This design was run with a modified .lib file in place of the original IHP SG13G2 PDK's. Gate delays, capacitances and power were changed (see the excerpt below), so these are not the results of the original IHP SG13G2. The PDK's .lef, .gds and wire RC files are unchanged.

**src/rtl/frame_slot_pkg.sv**
```systemverilog
// Shared definitions for the frame-slot scheduler.
//   SLOT_WORDS_DEF : default words per slot (one 640x480 frame)
//   SLOT_IDX_W     : width of a slot index
//   ADDR_W         : SDRAM word-address width
//   rd_state_e     : read-side FSM states
//   slot_base()    : base word address of a slot, built by accumulation
package frame_slot_pkg;

  localparam int SLOT_WORDS_DEF = 307200;
  localparam int SLOT_IDX_W     = 3;
  localparam int ADDR_W         = 23;

  typedef enum logic [1:0] {
    RS_IDLE   = 2'd0,
    RS_PEND   = 2'd1,
    RS_RELOAD = 2'd2
  } rd_state_e;

  // idx*words without a multiplier: a constant-bound chain of conditional adds.
  function automatic logic [ADDR_W-1:0] slot_base(input logic [SLOT_IDX_W-1:0] idx,
                                                  input int unsigned            words);
    logic [ADDR_W-1:0] acc;
    acc = '0;
    for (int i = 0; i < (1 << SLOT_IDX_W) - 1; i++)
      if (SLOT_IDX_W'(i) < idx) acc = acc + ADDR_W'(words);
    return acc;
  endfunction

endpackage

```
**src/rtl/frame_slot_ctrl_sel_debounce.sv**
```systemverilog
// Read-side selection FSM: debounces the decoded slot select, commits it,
// then holds a fixed-length active-low reload pulse.
//   clk, rst_n : clock, async active-low reset
//   sel        : decoded slot selection (combinational from the switches)
//   slot       : committed (displayed) slot
//   commit     : one-cycle pulse, high in the cycle whose edge commits sel
//   reload_n   : active-low reload pulse, starts the cycle after commit
//   busy       : FSM not idle
module sel_debounce
  import frame_slot_pkg::*;
#(
  parameter int DEBOUNCE_CYC = 50000,
  parameter int RELOAD_CYC   = 16
) (
  input  logic                  clk,
  input  logic                  rst_n,
  input  logic [SLOT_IDX_W-1:0] sel,
  output logic [SLOT_IDX_W-1:0] slot,
  output logic                  commit,
  output logic                  reload_n,
  output logic                  busy
);

  localparam int DW = (DEBOUNCE_CYC > 1) ? $clog2(DEBOUNCE_CYC) : 1;
  localparam int RW = (RELOAD_CYC > 1) ? $clog2(RELOAD_CYC) : 1;

  rd_state_e             state;
  logic [SLOT_IDX_W-1:0] cand;
  logic [DW-1:0]         stab_cnt;
  logic [RW-1:0]         rl_cnt;

  // Commit only when the candidate is still present and still differs from
  // what is displayed; a bounce back to the current slot cancels instead.
  assign commit = (state == RS_PEND) && (sel == cand) && (sel != slot) &&
                  (stab_cnt == DW'(DEBOUNCE_CYC - 1));
  assign busy   = (state != RS_IDLE);

  always_ff @(posedge clk or negedge rst_n) begin
    if (!rst_n) begin
      state    <= RS_IDLE;
      cand     <= '0;
      stab_cnt <= '0;
      rl_cnt   <= '0;
      slot     <= '0;
      reload_n <= 1'b1;
    end else begin
      case (state)
        RS_IDLE: begin
          if (sel != slot) begin
            cand     <= sel;
            stab_cnt <= '0;
            state    <= RS_PEND;
          end
        end
        RS_PEND: begin
          if (sel == slot) begin
            state <= RS_IDLE;
          end else if (sel != cand) begin
            cand     <= sel;
            stab_cnt <= '0;
          end else if (commit) begin
            slot     <= cand;
            rl_cnt   <= '0;
            reload_n <= 1'b0;
            state    <= RS_RELOAD;
          end else begin
            stab_cnt <= stab_cnt + 1'b1;
          end
        end
        RS_RELOAD: begin
          // Switch activity is ignored here; IDLE re-evaluates it afterwards.
          if (rl_cnt == RW'(RELOAD_CYC - 1)) begin
            reload_n <= 1'b1;
            state    <= RS_IDLE;
          end else begin
            rl_cnt <= rl_cnt + 1'b1;
          end
        end
        default: state <= RS_IDLE;
      endcase
    end
  end

endmodule

```
**src/rtl/frame_slot_ctrl.sv**
```systemverilog
// Five-slot SDRAM frame-buffer scheduler.
// Write side sequences UART bytes into consecutive slots and flags complete
// slots; read side debounces the slot switches, moves the VGA read window and
// pulses the SDRAM controller reload.
//   iCLK, iRST_N          : clock, async active-low reset
//   iSEL                  : slot switches, bit k -> slot k+1, lowest bit wins
//   iRX_VALID, iRX_DATA   : byte strobe / byte from uart_rx
//   oWR_REQ/DATA/ADDR     : write strobe, {8'h00,byte}, slot base + word count
//   oWR_SLOT              : slot being filled
//   oFRAME_DONE           : pulse with the last word of a slot
//   oSLOT_VALID           : per-slot complete flags
//   oRD_SLOT/ADDR/MAX_ADDR: displayed slot and its read window
//   oRELOAD_N             : active-low reload pulse
//   oBUSY                 : read FSM not idle
module frame_slot_ctrl
  import frame_slot_pkg::*;
#(
  parameter int NUM_SLOTS    = 5,
  parameter int SLOT_WORDS   = SLOT_WORDS_DEF,
  parameter int DEBOUNCE_CYC = 50000,
  parameter int RELOAD_CYC   = 16,
  parameter int IDLE_TIMEOUT = 5000000
) (
  input  logic                  iCLK,
  input  logic                  iRST_N,
  input  logic [3:0]            iSEL,
  input  logic                  iRX_VALID,
  input  logic [7:0]            iRX_DATA,
  output logic                  oWR_REQ,
  output logic [15:0]           oWR_DATA,
  output logic [ADDR_W-1:0]     oWR_ADDR,
  output logic [SLOT_IDX_W-1:0] oWR_SLOT,
  output logic                  oFRAME_DONE,
  output logic [NUM_SLOTS-1:0]  oSLOT_VALID,
  output logic [SLOT_IDX_W-1:0] oRD_SLOT,
  output logic [ADDR_W-1:0]     oRD_ADDR,
  output logic [ADDR_W-1:0]     oRD_MAX_ADDR,
  output logic                  oRELOAD_N,
  output logic                  oBUSY
);

  localparam int                    IW        = $clog2(IDLE_TIMEOUT + 1);
  localparam logic [ADDR_W-1:0]     SW_A      = ADDR_W'(SLOT_WORDS);
  localparam logic [ADDR_W-1:0]     LAST_WORD = ADDR_W'(SLOT_WORDS - 1);
  localparam logic [SLOT_IDX_W-1:0] LAST_SLOT = SLOT_IDX_W'(NUM_SLOTS - 1);

  // ---------------- write sequencer ----------------
  logic [SLOT_IDX_W-1:0] wr_slot;
  logic [ADDR_W-1:0]     wr_base;   // running wr_slot*SLOT_WORDS
  logic [ADDR_W-1:0]     word_cnt;
  logic [IW-1:0]         idle_cnt;

  assign oWR_SLOT = wr_slot;

  always_ff @(posedge iCLK or negedge iRST_N) begin
    if (!iRST_N) begin
      oWR_REQ     <= 1'b0;
      oWR_DATA    <= '0;
      oWR_ADDR    <= '0;
      oFRAME_DONE <= 1'b0;
      oSLOT_VALID <= '0;
      wr_slot     <= '0;
      wr_base     <= '0;
      word_cnt    <= '0;
      idle_cnt    <= '0;
    end else begin
      oWR_REQ     <= iRX_VALID;
      oFRAME_DONE <= 1'b0;
      if (iRX_VALID) begin
        oWR_DATA <= {8'h00, iRX_DATA};
        oWR_ADDR <= wr_base + word_cnt;
        idle_cnt <= '0;
        // Slot is being overwritten: it stops being valid with its first word.
        if (word_cnt == '0) oSLOT_VALID[wr_slot] <= 1'b0;
        if (word_cnt == LAST_WORD) begin
          oFRAME_DONE          <= 1'b1;
          oSLOT_VALID[wr_slot] <= 1'b1;
          word_cnt             <= '0;
          if (wr_slot == LAST_SLOT) begin
            wr_slot <= '0;
            wr_base <= '0;
          end else begin
            wr_slot <= wr_slot + 1'b1;
            wr_base <= wr_base + SW_A;
          end
        end else begin
          word_cnt <= word_cnt + 1'b1;
        end
      end else if (word_cnt != '0) begin
        // Stalled mid-frame: restart the same slot from word 0, flag stays low.
        if (idle_cnt == IW'(IDLE_TIMEOUT - 1)) begin
          word_cnt <= '0;
          idle_cnt <= '0;
        end else begin
          idle_cnt <= idle_cnt + 1'b1;
        end
      end
    end
  end

  // ---------------- read side ----------------
  logic [SLOT_IDX_W-1:0] sel_dec;
  logic [ADDR_W-1:0]     sel_base;
  logic                  commit;

  always_comb begin
    sel_dec = '0;
    casez (iSEL)
      4'b???1: sel_dec = 3'd1;
      4'b??10: sel_dec = 3'd2;
      4'b?100: sel_dec = 3'd3;
      4'b1000: sel_dec = 3'd4;
      default: sel_dec = 3'd0;
    endcase
  end

  assign sel_base = slot_base(sel_dec, SLOT_WORDS);

  sel_debounce #(
    .DEBOUNCE_CYC(DEBOUNCE_CYC),
    .RELOAD_CYC  (RELOAD_CYC)
  ) u_sel (
    .clk     (iCLK),
    .rst_n   (iRST_N),
    .sel     (sel_dec),
    .slot    (oRD_SLOT),
    .commit  (commit),
    .reload_n(oRELOAD_N),
    .busy    (oBUSY)
  );

  // Window registered on the commit edge (sel_dec equals the candidate then),
  // so it moves together with oRD_SLOT and keeps the adder chain off the pins.
  always_ff @(posedge iCLK or negedge iRST_N) begin
    if (!iRST_N) begin
      oRD_ADDR     <= '0;
      oRD_MAX_ADDR <= SW_A;
    end else if (commit) begin
      oRD_ADDR     <= sel_base;
      oRD_MAX_ADDR <= sel_base + SW_A;
    end
  end

endmodule

```
**config.mk**
```make
export PLATFORM = ihp-sg13g2
export DESIGN_NAME = frame_slot_ctrl
export DESIGN_NICKNAME = d
export VERILOG_FILES = /design/src/rtl/frame_slot_pkg.sv /design/src/rtl/frame_slot_ctrl_sel_debounce.sv /design/src/rtl/frame_slot_ctrl.sv
export SDC_FILE = /design/constraint.sdc
export NUM_CORES = 1
export LEC_CHECK = 0
export ABC_AREA = 1
export BUFFER_PORTS_ARGS = -buffer_cell sg13g2_buf_2
export CELL_PAD_IN_SITES_DETAIL_PLACEMENT = 0
export CELL_PAD_IN_SITES_GLOBAL_PLACEMENT = 2
export CORE_ASPECT_RATIO = 0.8
export CORE_MARGIN = 20
export CORE_UTILIZATION = 31
export CTS_CLUSTER_DIAMETER = 200
export DETAILED_ROUTE_END_ITERATION = 10
export LIB_FILES = /design/modified/sg13g2_stdcell_typ_1p20V_25C.lib
export PLACE_DENSITY_LB_ADDON = 0.1
export SLEW_MARGIN = 10
export SYNTH_ARGS = -nofsm -noshare
export SYNTH_HDL_FRONTEND = slang
export SYNTH_SLANG_ARGS = --single-unit
export TNS_END_PERCENT = 50
```
**constraint.sdc**
```tcl
create_clock -name iCLK -period 1.9 [get_ports iCLK]
set_clock_uncertainty 0.2 [all_clocks]
set_input_delay 0 -clock iCLK [delete_from_list [all_inputs] [get_ports iCLK]]
set_output_delay 0 -clock iCLK [all_outputs]
set_load 0.05 [all_outputs]
```
**ihp-sg13g2_excerpts/config.mk**
```make
# Excerpt of ihp-sg13g2/config.mk
# A value set with ?= is a default, which the design's own settings replace.
export DONT_USE_CELLS += \
sg13g2_lgcp_1 \
sg13g2_sighold \
sg13g2_slgcp_1 \
sg13g2_dfrbp_2
export CORE_MARGIN ?= 17.5
export PLACE_DENSITY ?= 0.65
export MIN_ROUTING_LAYER    ?= Metal2
export MAX_ROUTING_LAYER    ?= Metal5
```
**ihp-sg13g2_excerpts/tech.lef**
```lef
# Excerpt of ihp-sg13g2/lef/sg13g2_tech.lef
LAYER Metal2
  TYPE ROUTING ;
  DIRECTION VERTICAL ;
  PITCH 0.48 ;
  WIDTH 0.20 ;
END Metal2
LAYER Metal3
  TYPE ROUTING ;
  DIRECTION HORIZONTAL ;
  PITCH 0.42 ;
  WIDTH 0.20 ;
END Metal3
LAYER Metal4
  TYPE ROUTING ;
  DIRECTION VERTICAL ;
  PITCH 0.48 ;
  WIDTH 0.20 ;
END Metal4
LAYER Metal5
  TYPE ROUTING ;
  DIRECTION HORIZONTAL ;
  PITCH 0.42 ;
  WIDTH 0.20 ;
END Metal5
# Excerpt of ihp-sg13g2/lef/sg13g2_stdcell.lef
SITE CoreSite
  CLASS CORE ;
  SIZE 0.48 BY 3.78 ;
END CoreSite
```
**ihp-sg13g2_excerpts/setRC.tcl**
```tcl
# Excerpt of ihp-sg13g2/setRC.tcl
# kohm/um and pF/um, for estimates until the routed wires are extracted.
set_layer_rc -layer Metal2 -resistance 2.53519E-03 -capacitance 1.69121E-04
set_layer_rc -layer Metal3 -resistance 1.54329E-03 -capacitance 1.82832E-04
set_layer_rc -layer Metal4 -resistance 6.31424E-04 -capacitance 1.66454E-04
set_layer_rc -layer Metal5 -resistance 6.84051E-04 -capacitance 8.57431E-05
set_wire_rc -signal -resistance 2.07259E-03 -capacitance 1.73072E-04
set_wire_rc -clock -resistance 2.48603E-03 -capacitance 1.44812E-04
```
**ihp-sg13g2_excerpts/modified/cells.lib**
```liberty
/* Modified .lib (not the original IHP SG13G2 values) */
/* Excerpt of the modified library that the flow read. It holds, for a selection of cell families,
   the type with the most instances after synthesis (run 1). It also covers part of the worst setup
   path after synthesis (run 1). Delay tables are given for some arcs of that path, cut to the rows
   and columns near its slews and loads. Further tables are examples, with their first few index
   points only. Other cells, attributes and tables are omitted. */
/* /design/modified/sg13g2_stdcell_typ_1p20V_25C.lib (modified) */
library (sg13g2_stdcell_typ_1p20V_25C) {
  delay_model : table_lookup;
  capacitive_load_unit (1,pf);
  leakage_power_unit : "1pW";
  time_unit : "1ns";
  voltage_unit : "1V";
  nom_voltage : 1.2;
  power_lut_template (POWER_7x7ds1) {
    variable_1 : input_transition_time;
    variable_2 : total_output_net_capacitance;
  }
  lu_table_template (TIMING_DELAY_7x7ds1) {
    variable_1 : input_net_transition;
    variable_2 : total_output_net_capacitance;
  }
  power_lut_template (passive_POWER_7x1ds1) {
    variable_1 : input_transition_time;
  }
  cell (sg13g2_a21oi_1) {
    area : 9.072;
    cell_leakage_power : 65.2519;
    pin (Y) {
      direction : "output";
      function : "!((A1*A2)+B1)";
      max_capacitance : 0.3;
      timing () {
        related_pin : "A1";
        timing_sense : negative_unate;
        timing_type : combinational;
        cell_rise (TIMING_DELAY_7x7ds1) {
          index_1 ("0.0186, 0.0966");
          index_2 ("0.001, 0.0234, 0.039");
          values ( \
            "0.0361209, 0.137601, 0.206927", \
            "0.0559388, 0.162595, 0.232247" \
          );
        }
      }
    }
    pin (A1) {
      direction : "input";
      capacitance : 0.00265225;
      rise_capacitance : 0.00262761;
      fall_capacitance : 0.00267689;
    }
    pin (A2) {
      direction : "input";
      capacitance : 0.00268355;
      rise_capacitance : 0.00272432;
      fall_capacitance : 0.00264278;
    }
    pin (B1) {
      direction : "input";
      capacitance : 0.0025329;
      rise_capacitance : 0.00259494;
      fall_capacitance : 0.00247086;
    }
  }
  cell (sg13g2_and3_1) {
    area : 12.7008;
    cell_leakage_power : 101.197;
    pin (X) {
      direction : "output";
      function : "(A*B*C)";
      max_capacitance : 0.3;
      timing () {
        related_pin : "A";
        timing_sense : positive_unate;
        timing_type : combinational;
        cell_rise (TIMING_DELAY_7x7ds1) {
          index_1 ("0.0186, 0.0966");
          index_2 ("0.001, 0.0234, 0.039");
          values ( \
            "0.0719203, 0.132406, 0.167577", \
            "0.09736, 0.158254, 0.193655" \
          );
        }
      }
    }
    pin (A) {
      direction : "input";
      capacitance : 0.00266251;
      rise_capacitance : 0.00265503;
      fall_capacitance : 0.00266997;
    }
    pin (B) {
      direction : "input";
      capacitance : 0.00264013;
      rise_capacitance : 0.00268436;
      fall_capacitance : 0.0025959;
    }
    pin (C) {
      direction : "input";
      capacitance : 0.0026486;
      rise_capacitance : 0.00270544;
      fall_capacitance : 0.00259177;
    }
  }
  cell (sg13g2_buf_1) {
    area : 7.2576;
    cell_leakage_power : 110.317;
    pin (X) {
      direction : "output";
      function : "A";
      max_capacitance : 0.3;
      timing () {
        related_pin : "A";
        timing_sense : positive_unate;
        timing_type : combinational;
        cell_rise (TIMING_DELAY_7x7ds1) {
          index_1 ("0.0186, 0.0966, 0.174");
          index_2 ("0.001, 0.0234");
          values ( \
            "0.0412517, 0.0957114", \
            "0.0688687, 0.123859", \
            "0.086144, 0.141747" \
          );
        }
      }
    }
    pin (A) {
      direction : "input";
      capacitance : 0.00210495;
      rise_capacitance : 0.00213224;
      fall_capacitance : 0.00207767;
    }
  }
  cell (sg13g2_dfrbpq_1) {
    area : 48.9888;
    cell_leakage_power : 449.254;
    pin (Q) {
      direction : "output";
      function : "IQ";
      max_capacitance : 0.3;
      timing () {
        related_pin : "CLK";
        timing_sense : non_unate;
        timing_type : rising_edge;
        cell_rise (TIMING_DELAY_7x7ds1) {
          index_1 ("0.0186, 0.0966");
          index_2 ("0.001, 0.0234");
          values ( \
            "0.135991, 0.192754", \
            "0.168678, 0.225941" \
          );
        }
      }
    }
    pin (CLK) {
      direction : "input";
      capacitance : 0.0026035;
      rise_capacitance : 0.00279119;
      fall_capacitance : 0.00238453;
      internal_power () {
        rise_power (passive_POWER_7x1ds1) {
          index_1 ("0.0186, 0.0966, 0.174");
          values ( \
            "0.00695948, 0.00671611, 0.00673275" \
          );
        }
      }
    }
    pin (D) {
      direction : "input";
      capacitance : 0.00133444;
      rise_capacitance : 0.00132496;
      fall_capacitance : 0.00134394;
    }
    pin (RESET_B) {
      direction : "input";
      capacitance : 0.00478146;
      rise_capacitance : 0.00479079;
      fall_capacitance : 0.00477368;
    }
    ff (IQ,IQN) {
      clear : "RESET_B'";
      clocked_on : "CLK";
      next_state : "D";
    }
  }
  cell (sg13g2_inv_1) {
    area : 5.4432;
    cell_leakage_power : 50.4026;
    pin (Y) {
      direction : "output";
      function : "!(A)";
      max_capacitance : 0.3;
    }
    pin (A) {
      direction : "input";
      capacitance : 0.00329757;
      rise_capacitance : 0.00335708;
      fall_capacitance : 0.00323807;
    }
  }
  cell (sg13g2_inv_2) {
    area : 7.2576;
    pin (Y) {
      direction : "output";
      function : "!(A)";
      max_capacitance : 0.6;
      timing () {
        related_pin : "A";
        timing_sense : negative_unate;
        timing_type : combinational;
        cell_rise (TIMING_DELAY_7x7ds1) {
          index_1 ("0.0186, 0.0966, 0.174");
          index_2 ("0.001, 0.0468");
          values ( \
            "0.0121596, 0.0573254", \
            "0.0228912, 0.0861669", \
            "0.028102, 0.108871" \
          );
        }
      }
    }
    pin (A) {
      direction : "input";
      capacitance : 0.00652611;
      rise_capacitance : 0.00664286;
      fall_capacitance : 0.00640935;
    }
  }
  cell (sg13g2_mux2_1) {
    area : 18.144;
    cell_leakage_power : 142.877;
    pin (X) {
      direction : "output";
      function : "(!S*A0)+(S*A1)";
      max_capacitance : 0.3;
      timing () {
        related_pin : "A0";
        timing_sense : positive_unate;
        timing_type : combinational;
        cell_rise (TIMING_DELAY_7x7ds1) {
          index_1 ("0.0186, 0.0966, 0.174");
          index_2 ("0.001, 0.0234, 0.039");
          values ( \
            "0.0474351, 0.0898365, 0.116489", \
            "0.068758, 0.111359, 0.138069", \
            "0.083268, 0.126405, 0.153201" \
          );
        }
      }
    }
    pin (A0) {
      direction : "input";
      capacitance : 0.0025303;
      rise_capacitance : 0.00256894;
      fall_capacitance : 0.00249165;
    }
    pin (A1) {
      direction : "input";
      capacitance : 0.002625;
      rise_capacitance : 0.00266348;
      fall_capacitance : 0.00258651;
    }
    pin (S) {
      direction : "input";
      capacitance : 0.00459578;
      rise_capacitance : 0.0046379;
      fall_capacitance : 0.00455367;
    }
  }
  cell (sg13g2_nand2_1) {
    area : 7.2576;
    cell_leakage_power : 73.121;
    pin (Y) {
      direction : "output";
      function : "!(A*B)";
      max_capacitance : 0.3;
      internal_power () {
        related_pin : "B";
        rise_power (POWER_7x7ds1) {
          index_1 ("0.0186, 0.0966");
          index_2 ("0.001, 0.0234, 0.039");
          values ( \
            "0.00180306, 0.00193944, 0.00191662", \
            "0.00166205, 0.00181361, 0.00181841" \
          );
        }
      }
    }
    pin (A) {
      direction : "input";
      capacitance : 0.00277049;
      rise_capacitance : 0.00281053;
      fall_capacitance : 0.00273045;
    }
    pin (B) {
      direction : "input";
      capacitance : 0.002859;
      rise_capacitance : 0.00297219;
      fall_capacitance : 0.00274579;
    }
  }
  cell (sg13g2_nand3_1) {
    area : 9.072;
    pin (Y) {
      direction : "output";
      function : "!(A*B*C)";
      max_capacitance : 0.3;
      timing () {
        related_pin : "A";
        timing_sense : negative_unate;
        timing_type : combinational;
        cell_fall (TIMING_DELAY_7x7ds1) {
          index_1 ("0.0186, 0.0966");
          index_2 ("0.001, 0.0234");
          values ( \
            "0.0294328, 0.120763", \
            "0.0465118, 0.145444" \
          );
        }
      }
    }
    pin (A) {
      direction : "input";
      capacitance : 0.00276458;
      rise_capacitance : 0.00279911;
      fall_capacitance : 0.00273005;
    }
    pin (B) {
      direction : "input";
      capacitance : 0.00288911;
      rise_capacitance : 0.00299031;
      fall_capacitance : 0.00278791;
    }
    pin (C) {
      direction : "input";
      capacitance : 0.00286;
      rise_capacitance : 0.00297624;
      fall_capacitance : 0.00274377;
    }
  }
  cell (sg13g2_nor2_1) {
    area : 7.2576;
    cell_leakage_power : 69.6557;
    pin (Y) {
      direction : "output";
      function : "!(A+B)";
      max_capacitance : 0.3;
      internal_power () {
        related_pin : "B";
        rise_power (POWER_7x7ds1) {
          index_1 ("0.0186, 0.0966");
          index_2 ("0.001, 0.0234, 0.039");
          values ( \
            "0.00210409, 0.00249764, 0.0025", \
            "0.00202551, 0.00225905, 0.0022925" \
          );
        }
      }
    }
    pin (A) {
      direction : "input";
      capacitance : 0.00398329;
      rise_capacitance : 0.00394596;
      fall_capacitance : 0.00402063;
    }
    pin (B) {
      direction : "input";
      capacitance : 0.00382397;
      rise_capacitance : 0.00392053;
      fall_capacitance : 0.0037274;
    }
  }
  cell (sg13g2_nor3_2) {
    area : 16.3296;
    pin (Y) {
      direction : "output";
      function : "!(A+B+C)";
      max_capacitance : 0.6;
      timing () {
        related_pin : "C";
        timing_sense : negative_unate;
        timing_type : combinational;
        cell_rise (TIMING_DELAY_7x7ds1) {
          index_1 ("0.0186, 0.0966, 0.174, 0.3294");
          index_2 ("0.001, 0.0468, 0.078");
          values ( \
            "0.0296307, 0.162257, 0.250086", \
            "0.0444975, 0.181017, 0.269305", \
            "0.0536263, 0.200607, 0.288858", \
            "0.0661683, 0.238597, 0.329526" \
          );
        }
      }
    }
    pin (A) {
      direction : "input";
      capacitance : 0.00754519;
      rise_capacitance : 0.00745902;
      fall_capacitance : 0.00763137;
    }
    pin (B) {
      direction : "input";
      capacitance : 0.00753486;
      rise_capacitance : 0.0075327;
      fall_capacitance : 0.00753701;
    }
    pin (C) {
      direction : "input";
      capacitance : 0.00729912;
      rise_capacitance : 0.00752353;
      fall_capacitance : 0.00707471;
    }
  }
  cell (sg13g2_o21ai_1) {
    area : 9.072;
    cell_leakage_power : 107.644;
    pin (Y) {
      direction : "output";
      function : "!((A1+A2)*B1)";
      max_capacitance : 0.3;
      timing () {
        related_pin : "A1";
        timing_sense : negative_unate;
        timing_type : combinational;
        cell_rise (TIMING_DELAY_7x7ds1) {
          index_1 ("0.0186, 0.0966");
          index_2 ("0.001, 0.0234");
          values ( \
            "0.0481259, 0.161011", \
            "0.0686508, 0.184343" \
          );
        }
      }
    }
    pin (A1) {
      direction : "input";
      capacitance : 0.00404586;
      rise_capacitance : 0.00415702;
      fall_capacitance : 0.0039347;
    }
    pin (A2) {
      direction : "input";
      capacitance : 0.00400872;
      rise_capacitance : 0.00423305;
      fall_capacitance : 0.00378439;
    }
    pin (B1) {
      direction : "input";
      capacitance : 0.00385156;
      rise_capacitance : 0.00395954;
      fall_capacitance : 0.00374357;
    }
  }
  cell (sg13g2_tielo) {
    area : 7.2576;
    cell_leakage_power : 35.2873;
    pin (L_LO) {
      direction : "output";
      function : "0";
    }
  }
  cell (sg13g2_xnor2_1) {
    area : 14.5152;
    cell_leakage_power : 130.494;
    pin (Y) {
      direction : "output";
      function : "!(A^B)";
      max_capacitance : 0.3;
      timing () {
        related_pin : "A";
        timing_sense : non_unate;
        timing_type : combinational;
        cell_rise (TIMING_DELAY_7x7ds1) {
          index_1 ("0.0186, 0.0966");
          index_2 ("0.001, 0.0234");
          values ( \
            "0.0375333, 0.128626", \
            "0.0565371, 0.150822" \
          );
        }
      }
    }
    pin (A) {
      direction : "input";
      capacitance : 0.00730833;
      rise_capacitance : 0.00735147;
      fall_capacitance : 0.00726518;
    }
    pin (B) {
      direction : "input";
      capacitance : 0.0066148;
      rise_capacitance : 0.00664249;
      fall_capacitance : 0.00658711;
    }
  }
}
```
The following results are with the modified .lib, not the original.
### After elaboration in Yosys (flattened, before gate mapping)

Cells that the tools add are included.

* latch bits: 0
* memory bits (read-only): 0
* output and inout bits: 100
* register bits after elaboration: 185
* logic and storage cells: 138
* RAM bits: 0
* bits of input ports: 15
* memories: 0

* bitwise operators: 5
* divide/modulo/power cells: 0
* eq/ne operators: 24
* multipliers: 0
* order comparisons: 9
* reductions and logical operators: 20
* mux-type cells: 49
* $add $sub $neg: 14
* shift operators: 0

Operators by type and width (count)
* $mux W23: 14
* $add A23 B19 Y23 const B: 8
* $mux W16: 4
* $add A23 B1 Y23 const B: 2
* $pmux W16 S2: 1
* $add A23 B23 Y23: 1
* $eq A23 B19 Y1 const B: 1
* $eq A23 B23 Y1 const B: 1
* $logic_not A23 Y1: 1
* $reduce_bool A23 Y1: 1
* $mux W19: 1
* $add A16 B1 Y16 const B: 1
* $eq A16 B16 Y1 const B: 1
* $mux W4: 4
* $reduce_and A4 Y1: 4
* $mux W5: 3
* $mux W3: 4
* $pmux W3 S4: 1
* $mux W2: 5
* $ne A2 B2 Y1 const B: 5
* $reduce_and A5 Y1: 2
* $reduce_bool A2 Y1: 5
* $lt A3 B3 Y1 const A: 3
* $ne A3 B3 Y1 const B: 3
* 26 further kinds: 45

### Depth between registers and ports, before layout

Gate-level depths: netlist (run 1).

* depth after elaboration: 17
* gate-level depth with buffers: 16
* gate-level depth less buffers: 16

### Cells and area by module

From an unflattened synthesis (run 1), not the netlist that was laid out.

* cells, all modules: 909
* area total of the unflattened synthesis: 13117.9 µm²

By module, submodules not included
* frame_slot_ctrl: times used 1, cells an instance 708, sequential area each 5437.8 µm², area an instance 10309.3 µm²
* sel_debounce: times used 1, cells an instance 201, sequential area each 1420.7 µm², area an instance 2808.6 µm²

### Least setup slack after synthesis (run 1)

No wires, ideal clock.

* kind: flip-flop to flip-flop
* from: reg idle_cnt[1]
* to: reg idle_cnt[21]
* buffers on the path: 0
* period minus slack after synthesis: 1.125 ns
* cell stages (with the launch flop): 12
* data required time: 1.596 ns
* setup slack: 0.775 ns
* arrival time: 0.821 ns
* library setup time: 0.104 ns
* cells stage by stage: dfrbpq_1 nand3_1 nor2_2 nand4_1 nor3_2 nand2_2 inv_2 nand2_2 nor2_2 nand3_1 nor2b_1 nor3_2

* longest elaborated chain between the ends: 4
* elaborated cells on any way between the ends: 5
* those cells by class: add/sub (1); eq/ne (1); mux (3)

Ends and longest elaborated chain
* from (decl): RTL line frame_slot_ctrl.sv:51 `logic [IW-1:0] idle_cnt;`
* from (signal assigned): RTL line frame_slot_ctrl.sv:95 `idle_cnt <= idle_cnt + 1'b1;`
* $add A23 B1 Y23 / $eq A23 B23 Y1 (equally long branches): RTL line frame_slot_ctrl.sv:95, frame_slot_ctrl.sv:91
* $mux W23 (*): RTL line frame_slot_ctrl.sv:91 `if (idle_cnt == IW'(IDLE_TIMEOUT - 1)) begin`
* $mux W23 (*): RTL line frame_slot_ctrl.sv:89 `end else if (word_cnt != '0) begin`
* $mux W23 (*): RTL line frame_slot_ctrl.sv:69 `if (iRX_VALID) begin`

Mark *: on every way between the ends. The rest lies on a longest branch, timed or not. The select of a mux whose other input is x is not followed.
A chain may end at the register's enable or synchronous reset.

### Worst setup path in the final report (run 1)

* from: in iSEL[2]
* to: reg oRD_MAX_ADDR[14]

* longest elaborated chain between the ends: 17
* elaborated cells on any way between the ends: 29
* those cells by class: add/sub (7); order compare (7); eq/ne (4); mux (8); reduce/logical (3)

Ends and longest elaborated chain
* from (decl): RTL line frame_slot_ctrl.sv:26 `input logic [3:0] iSEL,`
* $eq A4 B4 Y1 / $eq A3 B3 Y1 (equally long branches): RTL line frame_slot_ctrl.sv:108 `casez (iSEL)`
* $pmux W3 S4 (*): RTL line frame_slot_ctrl.sv:108
* $lt A1 B3 Y1: RTL line frame_slot_pkg.sv:25 `if (SLOT_IDX_W'(i) < idx) acc = acc + ADDR_W'(words);`
* $mux W19: RTL line frame_slot_pkg.sv:25
* $add A23 B19 Y23: RTL line frame_slot_pkg.sv:25
* $mux W23: RTL line frame_slot_pkg.sv:25
* $add A23 B19 Y23: RTL line frame_slot_pkg.sv:25
* $mux W23: RTL line frame_slot_pkg.sv:25
* $add A23 B19 Y23: RTL line frame_slot_pkg.sv:25
* $mux W23: RTL line frame_slot_pkg.sv:25
* $add A23 B19 Y23: RTL line frame_slot_pkg.sv:25
* $mux W23: RTL line frame_slot_pkg.sv:25
* $add A23 B19 Y23: RTL line frame_slot_pkg.sv:25
* $mux W23: RTL line frame_slot_pkg.sv:25
* $add A23 B19 Y23: RTL line frame_slot_pkg.sv:25
* $mux W23: RTL line frame_slot_pkg.sv:25
* $add A23 B19 Y23: RTL line frame_slot_ctrl.sv:140 `oRD_MAX_ADDR <= sel_base + SW_A;`
* to (signal assigned): RTL line frame_slot_ctrl.sv:140
* to (decl): RTL line frame_slot_ctrl.sv:37 `output logic [ADDR_W-1:0] oRD_MAX_ADDR,`

Mark *: on every way between the ends. The rest lies on a longest branch, timed or not.

### Use of the excerpt's cells after synthesis (run 1)

Cells by type
* dfrbpq_1: count 140, area of all instances 6858.4 µm²
* inv_1: count 120, area of all instances 653.2 µm²
* nor2_1: count 105, area of all instances 762.0 µm²
* nand2_1: count 99, area of all instances 718.5 µm²
* o21ai_1: count 59, area of all instances 535.2 µm²
* a21oi_1: count 55, area of all instances 499.0 µm²
* buf_1: count 53, area of all instances 384.7 µm²
* nand3_1: count 44, area of all instances 399.2 µm²
* xnor2_1: count 10, area of all instances 145.2 µm²
* mux2_1: count 9, area of all instances 163.3 µm²
* nor3_2: count 7, area of all instances 114.3 µm²
* and3_1: count 4, area of all instances 50.8 µm²
* inv_2: count 1, area of all instances 7.3 µm²
* tielo: count 1, area of all instances 7.3 µm²
* types not in the excerpt (19): count 149, area of all instances 1569.2 µm²
* total: count 856, area of all instances 12867.5 µm²

### Slew, load and delay along the worst setup path after synthesis (run 1)

No wires, ideal clock.

* kind: flip-flop to flip-flop
* clock arrival at the launching flip-flop: 0.0000 ns

Arcs
* dfrbpq_1: arc CLK -> Q, transitions rise -> rise, input transition 0.0000 ns, load 0.0099 pF, arc delay 0.1506 ns, output arrival 0.1506 ns
* nand3_1: arc B -> Y, transitions rise -> fall, input transition 0.0445 ns, load 0.0117 pF, arc delay 0.0856 ns, output arrival 0.2363 ns
* nor2_2: arc A -> Y, transitions fall -> rise, input transition 0.0812 ns, load 0.0140 pF, arc delay 0.0643 ns, output arrival 0.3006 ns
* nand4_1: arc A -> Y, transitions rise -> fall, input transition 0.0516 ns, load 0.0129 pF, arc delay 0.1106 ns, output arrival 0.4112 ns
* nor3_2: arc C -> Y, transitions fall -> rise, input transition 0.1191 ns, load 0.0120 pF, arc delay 0.0807 ns, output arrival 0.4919 ns
* nand2_2: arc A -> Y, transitions rise -> fall, input transition 0.0790 ns, load 0.0128 pF, arc delay 0.0497 ns, output arrival 0.5415 ns
* inv_2: arc A -> Y, transitions fall -> rise, input transition 0.0400 ns, load 0.0081 pF, arc delay 0.0228 ns, output arrival 0.5644 ns
* nand2_2: arc A -> Y, transitions rise -> fall, input transition 0.0189 ns, load 0.0243 pF, arc delay 0.0531 ns, output arrival 0.6174 ns
* nor2_2: arc B -> Y, transitions fall -> rise, input transition 0.0577 ns, load 0.0084 pF, arc delay 0.0423 ns, output arrival 0.6597 ns
* nand3_1: arc A -> Y, transitions rise -> fall, input transition 0.0376 ns, load 0.0094 pF, arc delay 0.0685 ns, output arrival 0.7282 ns
* nor2b_1: arc B_N -> Y, transitions fall -> fall, input transition 0.0698 ns, load 0.0071 pF, arc delay 0.0612 ns, output arrival 0.7895 ns
* nor3_2: arc C -> Y, transitions fall -> rise, input transition 0.0245 ns, load 0.0013 pF, arc delay 0.0317 ns, output arrival 0.8212 ns

* arrival time: 0.8212 ns
* data required time: 1.5958 ns
* setup slack: 0.7746 ns

The following results are with the modified .lib, not the original.
==> impl_metrics.env, run 1 <==
export IMPL_gr_usage_all_layers=0.0593
export IMPL_cts_inserted_buffers=49
export IMPL_drt_wirelength_per_cell_microns=25.5
export IMPL_number_of_setup_violations_in_the_final_report=0
export IMPL_largest_net_degree_at_the_start_of_global_routing=17
export IMPL_floorplan_tapcells=0
export IMPL_period_needed_ns=1.71
export IMPL_finalWeightedCongestion=0.487
export IMPL_worst_setup_path_end_kind="flip-flop"
export IMPL_netlist_instances=856
export IMPL_comb_power_share=0.143
export IMPL_grt_first_pass_wirelength_microns=41600
export IMPL_route_vias_total=5995
export IMPL_totalWireLength_microns=26600
export IMPL_worstPathRequired_ns=1.88
export IMPL_cts_tree="built"
export IMPL_grt_ovfl_total=0
export IMPL_vias_per_cell=5.73
export IMPL_floorplan_rows=47
export IMPL_critical_path_data_arrival_time_ns=1.69
export IMPL_die_y_microns=222
export IMPL_power_share_switching=0.281
export IMPL_worst_slew_margin_rel=0.893
export IMPL_synthDistinctLibCells=33
export IMPL_fp_coreArea_sq_um=40400
export IMPL_max_cap_violations=0
export IMPL_criticalPathCategory="primary input to flip-flop"
export IMPL_synth_compound_area_share=0.0952
export IMPL_layout_drive_gt1_share=0.160
export IMPL_pwr_share_clk=0.435
export IMPL_muxShareOfSynthArea=0.0127
export IMPL_vdd_drop_max_mv=32.5
export IMPL_power_density_nw_per_um2=417
export IMPL_synth_seq_cells=140
export IMPL_ff2ff_path_depth=10
export IMPL_max_fanout_violation_count=1
export IMPL_postCtsSetupRepairBufs=0
export IMPL_ys_warnings_count=1
export IMPL_synthesized_area_fraction_occupied_by_xor_and_xnor_cells=0.0180
export IMPL_worst_slew_pin_transition_ns=0.269
export IMPL_net_switching_power_mw=1.85
export IMPL_final_hold_violation_count=0
export IMPL_drtPass1Iterations=4
export IMPL_finalNetCount=1051
export IMPL_non_filler_instances=1046
export IMPL_antenna_cells=0
export IMPL_synth_ff_type="sg13g2_dfrbpq_1"
export IMPL_mostFrequentLayoutCells="sg13g2_dfrbpq_1 (140), sg13g2_inv_1 (120), sg13g2_nor2_1 (105)"
export IMPL_antenna_violating_nets_post_route=0
export IMPL_mostFrequentLayoutCell="sg13g2_dfrbpq_1"
export IMPL_synth_comb_area_leader="simple AND/OR/NAND/NOR gates"
export IMPL_number_of_pins_with_negative_max_slew_slack_in_the_final_report=0
export IMPL_nFillCells=2569
export IMPL_outcome="complete, but fails checks"
export IMPL_clk_pin_slew_worst_paths_ns=0.02
export IMPL_worst_skew_pair_late_latency_ns=0.29
export IMPL_initial_core_util=0.318
export IMPL_cts_root_buf="sg13g2_buf_8"
export IMPL_synth_simple_gate_area_share=0.248
export IMPL_postSynthAreaPerCell_sq_um=15.0
export IMPL_crit_path_max_fanout=7
export IMPL_failed_checks="fanout limit"
export IMPL_grt_antenna_before_repair=0
export IMPL_clockBufferDepth=3
export IMPL_post_route_drc_count=0
export IMPL_design_portCount=115
export IMPL_areaGrowthSynthToFinish_pct=22.5
export IMPL_holdPathStages=5
export IMPL_clkSinkCount=140
export IMPL_dp_cells=957
export IMPL_fmax_mhz=585
export IMPL_cts_repair_resized=0
export IMPL_synth_yosys_seq_area_share=0.533
export IMPL_period_share=0.899
export IMPL_rsz_0062_raised_after_global_routing="no"
export IMPL_vias_in_the_first_global_route=6325
export IMPL_power_leakage_nw=1050
export IMPL_synth_area_sq_um=12900
export IMPL_drtIter0Drc=171
export IMPL_setup_total_negative_slack_ns=0
export IMPL_start_kind="primary input"
export IMPL_port_buffer_count=78
export IMPL_internal_power_mw=4.72
export IMPL_worst_hold_path_class="primary input to flip-flop"
export IMPL_htreeDepth=5
export IMPL_die_x_microns=268
export IMPL_sequentialPowerShare=0.422
export IMPL_fp_dieArea_sq_um=59500
export IMPL_dp_final_hpwl_microns=20200
routing by layer:
| layer | global-route usage | wire length (microns) | vias to the layer above |
|---|---|---|---|
| Metal1 | - | - | 3198 |
| Metal2 | 0.138 | 14200 | 2737 |
| Metal3 | 0.103 | 12200 | 60 |
| Metal4 | 0 | 217 | 0 |
| Metal5 | 0 | 0 | - |
worst max-delay path, stage by stage:
cell	delay, ns
sg13g2_dlygate4sd3_1	0.30
sg13g2_buf_2	0.08
sg13g2_o21ai_1	0.22
sg13g2_xnor2_1	0.10
sg13g2_nand3_1	0.12
sg13g2_nor3_1	0.12
sg13g2_nand2_2	0.07
sg13g2_buf_1	0.12
sg13g2_buf_1	0.13
sg13g2_nor2b_1	0.06
sg13g2_a22oi_1	0.04
sg13g2_dlygate4sd3_1	0.33
kinds of logic after synthesis:
family | count (synthesis)
other | 1
DFF | 140
xor gates and xnor gates | 16
and+or+nand+nor | 375
AOI/OAI and AO/OA | 129
muxes | 9
buffers and inverters | 186
through the flow:
step,setup WS (ns),power [mW],utilization,hold WS (ns),cell area (sq um)
floorplan,0.775,3.41,-,-0.172,13100
global placement,0.527,3.71,0.339,-0.0606,13700
detailed placement,0.493,3.71,0.339,-0.0596,13700
CTS,0.215,6.64,0.390,0.00449,15800
global route,0.0555,6.89,0.390,0.0170,15800
finish,0.191,6.57,0.390,0.0261,15800
layout make-up:
| class | instances | area [sq um] | share of cell area |
|---|---|---|---|
| repair buffers | 158 | 1550 | 0.0981 |
| multi-input cells | 529 | 4810 | 0.305 |
| flip-flops and latches | 140 | 6860 | 0.435 |
| clock buffers | 61 | 1610 | 0.102 |
| tie cells | 36 | 261 | 0.0166 |
| inverters | 122 | 671 | 0.0426 |
synthesized netlist by cell type (all sizes together), types with 6 or more instances:
library cell,number,area (sq um)
a21oi,56,513
a22oi,6,65.1
buf,64,521
dfrbpq,140,6860
inv,122,671
mux2,9,163
nand2,107,806
nand2b,10,90.7
nand3,44,399
nand3b,6,76.2
nand4,16,174
nor2,111,827
nor2b,18,171
nor3,53,532
o21ai,59,535
xnor2,10,145
xor2,6,87.1
power groups by stage:
stage | sequential (mW) | clock, mW | combinational [mW]
6_report | 2.77 | 2.85 | 0.940
2_1_floorplan | 2.93 | 0 | 0.480
4_1_cts | 2.77 | 2.92 | 0.950
3_3_place_gp | 2.79 | 0 | 0.922
5_1_grt | 2.79 | 3.06 | 1.04
3_5_place_dp | 2.79 | 0 | 0.923
timing repair:
action	in CTS	in global routing
endpoints found under the hold margin	128	0
hold buffers	28	0
endpoints found under the setup margin	0	0
sequential cells by signal (all words and copies together), names as in the netlist, 2 cells and up:
name and cells:
idle_cnt 23, oWR_ADDR 23, word_cnt 23, u_sel.stab_cnt 16, wr_base 11, oWR_DATA 8, oRD_MAX_ADDR 7, oRD_ADDR 6
oSLOT_VALID 5, u_sel.rl_cnt 4, oWR_SLOT 3, u_sel.cand 3, u_sel.slot 3, u_sel.state 2
path summary, 6_finish.rpt:
check / from / end / slack (ns)
max in group asynchronous: iRST_N / oWR_DATA[4] / 0.90
min in group asynchronous: iRST_N / oRD_MAX_ADDR[13] / 0.12
worst max-delay path: iSEL[2] / oRD_MAX_ADDR[14] / 0.19
worst min register to register: oWR_ADDR[22] / oWR_ADDR[22] / 0.03
worst min-delay path: iRX_VALID / idle_cnt[22] / 0.03
worst max register to register: u_sel.stab_cnt[1] / oRD_MAX_ADDR[14] / 0.33
No activity file was read; power rests on OpenSTA's default activity.
==> inputs of run 2 (changes only) <==
- CELL_PAD_IN_SITES_DETAIL_PLACEMENT: 0 -> 1
- CORE_MARGIN: 20 -> not set
The following results are with the modified .lib, not the original.
==> run 2 against run 1 <==
The flow still finishes with violations (fanout limit). Count of clock-buffer cells in the layout did not move. Fmax is 4.1% lower. Wire length is 4.2% higher. Power about the same. Flip-flop and latch count unchanged. Final cell count down 0.57%. First-iteration DRC count grew 12%. Critical path type unchanged. Critical endpoint is now oRD_ADDR[16].
==> impl_metrics.env, run 2 (synthesis results as in run 1) <==
export IMPL_worst_hold_path_class="primary input to async pin"
export IMPL_gr_usage_all_layers=0.0654
export IMPL_fp_dieArea_sq_um=57100
export IMPL_critical_path_data_arrival_time_ns=1.76
export IMPL_grt_ovfl_total=0
export IMPL_final_design_area_no_fill_sq_um=15700
export IMPL_outcome="complete, but fails checks"
export IMPL_worst_slew_margin_rel=0.897
export IMPL_fp_coreArea_sq_um=40400
export IMPL_worst_setup_path_end_kind="flip-flop"
export IMPL_max_fanout_violation_count=1
export IMPL_route_vias_total=5991
export IMPL_dp_final_hpwl_microns=21200
export IMPL_final_hold_violation_count=0
export IMPL_number_of_pins_with_negative_max_slew_slack_in_the_final_report=0
export IMPL_finalNetCount=1045
export IMPL_antenna_cells=0
export IMPL_power_leakage_nw=1010
export IMPL_mostFrequentLayoutCells="sg13g2_dfrbpq_1 (140), sg13g2_inv_1 (119), sg13g2_nor2_1 (105)"
export IMPL_layout_drive_gt1_share=0.164
export IMPL_rsz_0062_raised_after_global_routing="no"
export IMPL_worstPathRequired_ns=1.88
export IMPL_crit_path_max_fanout=7
export IMPL_antenna_violating_nets_post_route=0
export IMPL_non_filler_instances=1040
export IMPL_criticalPathCategory="primary input to flip-flop"
export IMPL_post_route_drc_count=0
export IMPL_number_of_setup_violations_in_the_final_report=0
export IMPL_grt_antenna_before_repair=0
export IMPL_finalWeightedCongestion=0.465
export IMPL_dpl_instance_area_sq_um=13600
export IMPL_failed_checks="fanout limit"
export IMPL_drtIter0Drc=191
export IMPL_dp_cells=951
export IMPL_cts_inserted_buffers=49
export IMPL_setup_total_negative_slack_ns=0
export IMPL_period_share=0.938
export IMPL_power_density_nw_per_um2=418
export IMPL_design_portCount=115
export IMPL_cts_tree="built"
export IMPL_postCtsSetupRepairBufs=0
export IMPL_crit_reg2reg_capture="word_cnt[12]"
export IMPL_multiInputGateArea_sq_um=4820
export IMPL_clk_pin_slew_worst_paths_ns=0.02
export IMPL_port_buffer_count=78
export IMPL_floorplan_tapcells=0
export IMPL_clkSinkCount=140
export IMPL_vias_per_cell=5.76
export IMPL_critical_path_slowest_cell="sg13g2_dlygate4sd3_1"
export IMPL_crit_path_cell_trace="dlygate4sd3_1, buf_2, dlygate4sd3_1, inv_1, o21ai_1, xnor2_1, nand3_1, nor3_2, nand2_2, inv_2, nand3_1, dlygate4sd3_1, o21ai_1"
export IMPL_drt_wirelength_per_cell_microns=26.7
export IMPL_register_area_sq_um=6860
export IMPL_max_cap_violations=0
export IMPL_worst_slew_pin_transition_ns=0.258
export IMPL_grt_first_pass_wirelength_microns=44300
export IMPL_critical_path_max_stage_delay_ns=0.34
export IMPL_reg_largest_list="idle_cnt x23, oWR_ADDR x23, word_cnt x23"
export IMPL_mostFrequentLayoutCell="sg13g2_dfrbpq_1"
export IMPL_areaGrowthSynthToFinish_pct=22.2
export IMPL_nFillCells=2829
export IMPL_die_x_microns=263
export IMPL_period_needed_ns=1.78
export IMPL_ff2ff_path_depth=11
export IMPL_floorplan_rows=47
export IMPL_regToRegSetupSlack_ns=0.45
export IMPL_totalWireLength_microns=27800
export IMPL_htreeDepth=5
export IMPL_utilization=0.389
export IMPL_fmax_mhz=561
export IMPL_initial_core_util=0.318
export IMPL_critical_path_startpoint="iSEL[0]"
export IMPL_largest_net_degree_at_the_start_of_global_routing=17
export IMPL_drtPass1Iterations=4
export IMPL_clockBufferDepth=3
export IMPL_vias_in_the_first_global_route=6743
export IMPL_worst_path_most_repeated_cell="sg13g2_dlygate4sd3_1"
export IMPL_vdd_drop_max_mv=6.23
export IMPL_worstReg2RegStart="word_cnt[20]"
export IMPL_cts_root_buf="sg13g2_buf_8"
export IMPL_worst_skew_pair_late_latency_ns=0.29
export IMPL_critPathCapture="oRD_ADDR[16]"
export IMPL_start_kind="primary input"
export IMPL_die_y_microns=217
run 2: cell types whose count changed in the layout (fill, tap and decap cells not counted):
cell | before | now
sg13g2_nor3_2 | 7 | 8
sg13g2_nor3_1 | 46 | 45
sg13g2_buf_2 | 92 | 94
sg13g2_buf_1 | 50 | 42
sg13g2_inv_2 | 1 | 2
sg13g2_inv_1 | 120 | 119
run 2: cell type report:
cell class / instances / share of cell area
timing repair buffer: 152 / 0.0957
inverter: 122 / 0.0428
sequential: 140 / 0.436
multi-input combinational: 529 / 0.306
clock buffer: 61 / 0.103
tie: 36 / 0.0166
run 2: what timing repair did:
| action | in CTS | in global routing |
|---|---|---|
| endpoints found under the setup margin | 0 | 2 |
| resized for setup | 0 | 2 |
| hold endpoints to repair | 113 | 0 |
| hold buffers | 28 | 0 |
run 2: through the flow:
stage	worst slack [ns]	total power, mW	hold WS [ns]
floorplan	0.775	3.41	-0.172
global placement	0.468	3.69	-0.0607
detailed placement	0.440	3.71	-0.0597
CTS	0.0426	6.66	0.00634
global route	0.0321	6.91	0.0149
finish	0.118	6.57	0.0201
run 2: worst min-delay path by stage:
stage | from | endpoint | slack (ns)
global placement | iRX_DATA[4] | oWR_DATA[4] | -0.06
floorplan | iRX_VALID | oWR_REQ | -0.17
detailed placement | iRX_DATA[0] | oWR_DATA[0] | -0.06
CTS | iSEL[3] | oRD_ADDR[17] | 0.006
finish | iRST_N | oRD_ADDR[20] | 0.02
global route | iRX_VALID | idle_cnt[13] | 0.01
run 2: power breakdown:
group	switching, mW	internal (mW)
logic	0.718	0.223
clock network	1.04	1.82
registers	0.0988	2.67
total	1.85	4.72
run 2: routing by layer:
metal   part of all wire  routed length [microns]  up-vias  global-route usage
Metal5                 0                        0        -                   0
Metal4            0.0020                       55        0                   0
Metal3              0.45                    12500       14               0.109
Metal2              0.55                    15200     2785               0.157
Metal1                 -                        -     3192                   -
run 2: worst max-delay path, delay by kind of cell:
| family | cells | cell delay [ns] |
|---|---|---|
| AO/OA/AOI/OAI | 2 | 0.17 |
| XOR/XNOR | 1 | 0.07 |
| buffers and inverters | 6 | 1.16 |
| AND/OR/NAND/NOR | 4 | 0.38 |
==> inputs of run 3 (changes only) <==
- CORE_ASPECT_RATIO: 0.8 -> 0.75
- CORE_MARGIN: not set -> 20
- GPL_TIMING_DRIVEN: not set -> 0
The following results are with the modified .lib, not the original.
==> run 3 against run 2 <==
The run still ends with fanout limit unresolved. Critical path depth is 3 higher. Sequential power hardly changed. Sequential share of layout area is 1.3 points lower. Clock power hardly changed. Wire length is 5.3% higher. Count of clock-buffer cells in the layout stayed put. Flip-flop and latch count stayed put.
==> impl_metrics.env, run 3 (synthesis results as in run 1) <==
export IMPL_dp_slack_ns=0.218
export IMPL_timing_critical_path_depth=16
export IMPL_reg_largest_list="idle_cnt x23, oWR_ADDR x23, word_cnt x23"
export IMPL_route_vias_total=6087
export IMPL_critical_path_max_stage_delay_ns=0.32
export IMPL_internal_power_mw=4.74
export IMPL_dp_cells=1012
export IMPL_drtPass1Iterations=4
export IMPL_cts_root_buf="sg13g2_buf_8"
export IMPL_areaGrowthSynthToFinish_pct=26.1
export IMPL_register_area_sq_um=6860
export IMPL_design_portCount=115
export IMPL_totalWireLength_microns=29200
export IMPL_ff2ff_path_depth=13
export IMPL_crit_path_max_fanout=8
export IMPL_grt_antenna_before_repair=0
export IMPL_period_share=0.938
export IMPL_outcome="complete, but fails checks"
export IMPL_grt_ovfl_total=0
export IMPL_final_hold_violation_count=0
export IMPL_mostFrequentLayoutCell="sg13g2_dfrbpq_1"
export IMPL_htreeDepth=5
export IMPL_worstPathRequired_ns=1.89
export IMPL_cts_inserted_buffers=49
export IMPL_pwr_share_clk=0.433
export IMPL_fp_coreArea_sq_um=39900
export IMPL_failed_checks="fanout limit"
export IMPL_mostFrequentLayoutCells="sg13g2_dfrbpq_1 (140), sg13g2_inv_1 (119), sg13g2_nor2_1 (105)"
export IMPL_max_fanout_violation_count=1
export IMPL_clkSinkCount=140
export IMPL_multiInputGateArea_sq_um=4820
export IMPL_power_share_switching=0.284
export IMPL_dp_final_hpwl_microns=22600
export IMPL_clk_pin_slew_worst_paths_ns=0.02
export IMPL_worst_setup_path_end_kind="flip-flop"
export IMPL_finalWeightedCongestion=0.493
export IMPL_floorplan_tapcells=0
export IMPL_initial_core_util=0.322
export IMPL_antenna_violating_nets_post_route=0
export IMPL_critical_path_data_arrival_time_ns=1.77
export IMPL_cts_tree="built"
export IMPL_power_density_nw_per_um2=408
export IMPL_holdPathStages=2
export IMPL_critical_path_slowest_cell="sg13g2_dlygate4sd3_1"
export IMPL_worst_skew_pair_late_latency_ns=0.29
export IMPL_die_y_microns=216
export IMPL_vias_in_the_first_global_route=6770
export IMPL_cp_top_family="buffers and inverters"
export IMPL_sequentialPowerShare=0.418
export IMPL_net_switching_power_mw=1.88
export IMPL_worst_slew_margin_rel=0.894
export IMPL_rsz_0062_raised_after_global_routing="no"
export IMPL_layout_drive_gt1_share=0.163
export IMPL_clockBufferDepth=3
export IMPL_power_leakage_nw=967
export IMPL_finalNetCount=1107
export IMPL_fmax_mhz=561
export IMPL_start_kind="primary input"
export IMPL_timing_hold_ws_ns=0.0309
export IMPL_timing_hold_worst_start="oWR_ADDR[22]"
export IMPL_grt_first_pass_wirelength_microns=45400
export IMPL_number_of_setup_violations_in_the_final_report=0
export IMPL_worst_hold_path_class="flip-flop to flip-flop"
export IMPL_floorplan_rows=45
export IMPL_nFillCells=2820
export IMPL_crit_path_cell_trace="dlygate4sd3_1, buf_2, nor2_1, nand3_1, dlygate4sd3_1, buf_1, xor2_1, nand3_1, nand2_1, nor2_1, nand2_2, buf_4, buf_1, buf_4, buf_2, mux2_1"
export IMPL_worst_slew_pin_transition_ns=0.265
export IMPL_fp_dieArea_sq_um=59600
export IMPL_path_buf_inv=8
export IMPL_crit_reg2reg_capture="wr_base[17]"
export IMPL_period_needed_ns=1.78
export IMPL_non_filler_instances=1102
export IMPL_gr_usage_all_layers=0.0648
export IMPL_drtIter0Drc=177
export IMPL_regToRegSetupSlack_ns=0.37
export IMPL_criticalPathCategory="primary input to flip-flop"
export IMPL_vias_per_cell=5.52
export IMPL_comb_power_share=0.149
export IMPL_hold_path_endpoint="oWR_ADDR[22]"
export IMPL_port_buffer_count=78
export IMPL_final_setup_worst_slack_ns=0.118
export IMPL_antenna_cells=0
export IMPL_largest_net_degree_at_the_start_of_global_routing=17
export IMPL_die_x_microns=275
export IMPL_number_of_pins_with_negative_max_slew_slack_in_the_final_report=0
export IMPL_post_route_drc_count=0
export IMPL_max_cap_violations=0
export IMPL_worstReg2RegStart="word_cnt[10]"
export IMPL_drt_wirelength_per_cell_microns=26.5
export IMPL_vdd_drop_max_mv=7.80
run 3: through the flow:
stage	TNS, ns	instance area [sq um]	util	power, mW
4_1_cts	0	16200	0.406	6.69
3_3_place_gp	-1.47	13800	0.346	3.73
5_1_grt	0	16200	0.406	6.97
6_report	0	16200	0.406	6.63
2_1_floorplan	0	13100	-	3.41
3_5_place_dp	0	14100	0.354	3.75
run 3: worst register-to-register path: cells and delay by family, from the launching register on:
kind / cells / stage delay [ns]
simple gates: 5 / 0.41
flops: 1 / 0.16
buf+inv: 7 / 0.57
compound gates: 1 / 0.09
run 3: cell type report:
| class | count | area share |
|---|---|---|
| Timing Repair Buffer | 150 | 0.0915 |
| Clock buffer | 61 | 0.0994 |
| Buffer | 64 | 0.0321 |
| Tie cell | 36 | 0.0161 |
| Multi-Input combinational cell | 529 | 0.297 |
| Inverter | 122 | 0.0415 |
| Sequential cell | 140 | 0.423 |
run 3: what timing repair did:
item / in CTS / in global routing
setup endpoints to repair: 0 / 9
hold endpoints to repair: 68 / 0
setup buffers: 0 / 2
resized for setup: 0 / 3
hold buffers: 27 / 0
run 3: worst max-delay path by stage:
stage | startpoint | end | slack (ns)
2_1_floorplan | idle_cnt[1] | idle_cnt[21] | 0.77
3_3_place_gp | iRST_N | oWR_DATA[3] | -0.05
3_5_place_dp | iRX_VALID | wr_base[17] | 0.22
4_1_cts | iSEL[1] | oRD_ADDR[16] | 0.06
5_1_grt | iSEL[0] | oRD_ADDR[16] | 0.01
6_report | iSEL[1] | oRD_MAX_ADDR[16] | 0.12
run 3: power groups by stage:
stage	Clock [mW]	Sequential, mW	Combinational (mW)
2_1_floorplan	0	2.93	0.480
3_3_place_gp	0	2.79	0.940
3_5_place_dp	0	2.79	0.964
4_1_cts	2.93	2.77	0.991
5_1_grt	3.08	2.79	1.10
6_report	2.87	2.77	0.988
run 3: per-layer routing:
metal | global-route usage | routed length [microns]
Metal2 | 0.149 | 15400
Metal3 | 0.114 | 13700
Metal4 | 0 | 60
Metal5 | 0 | 0
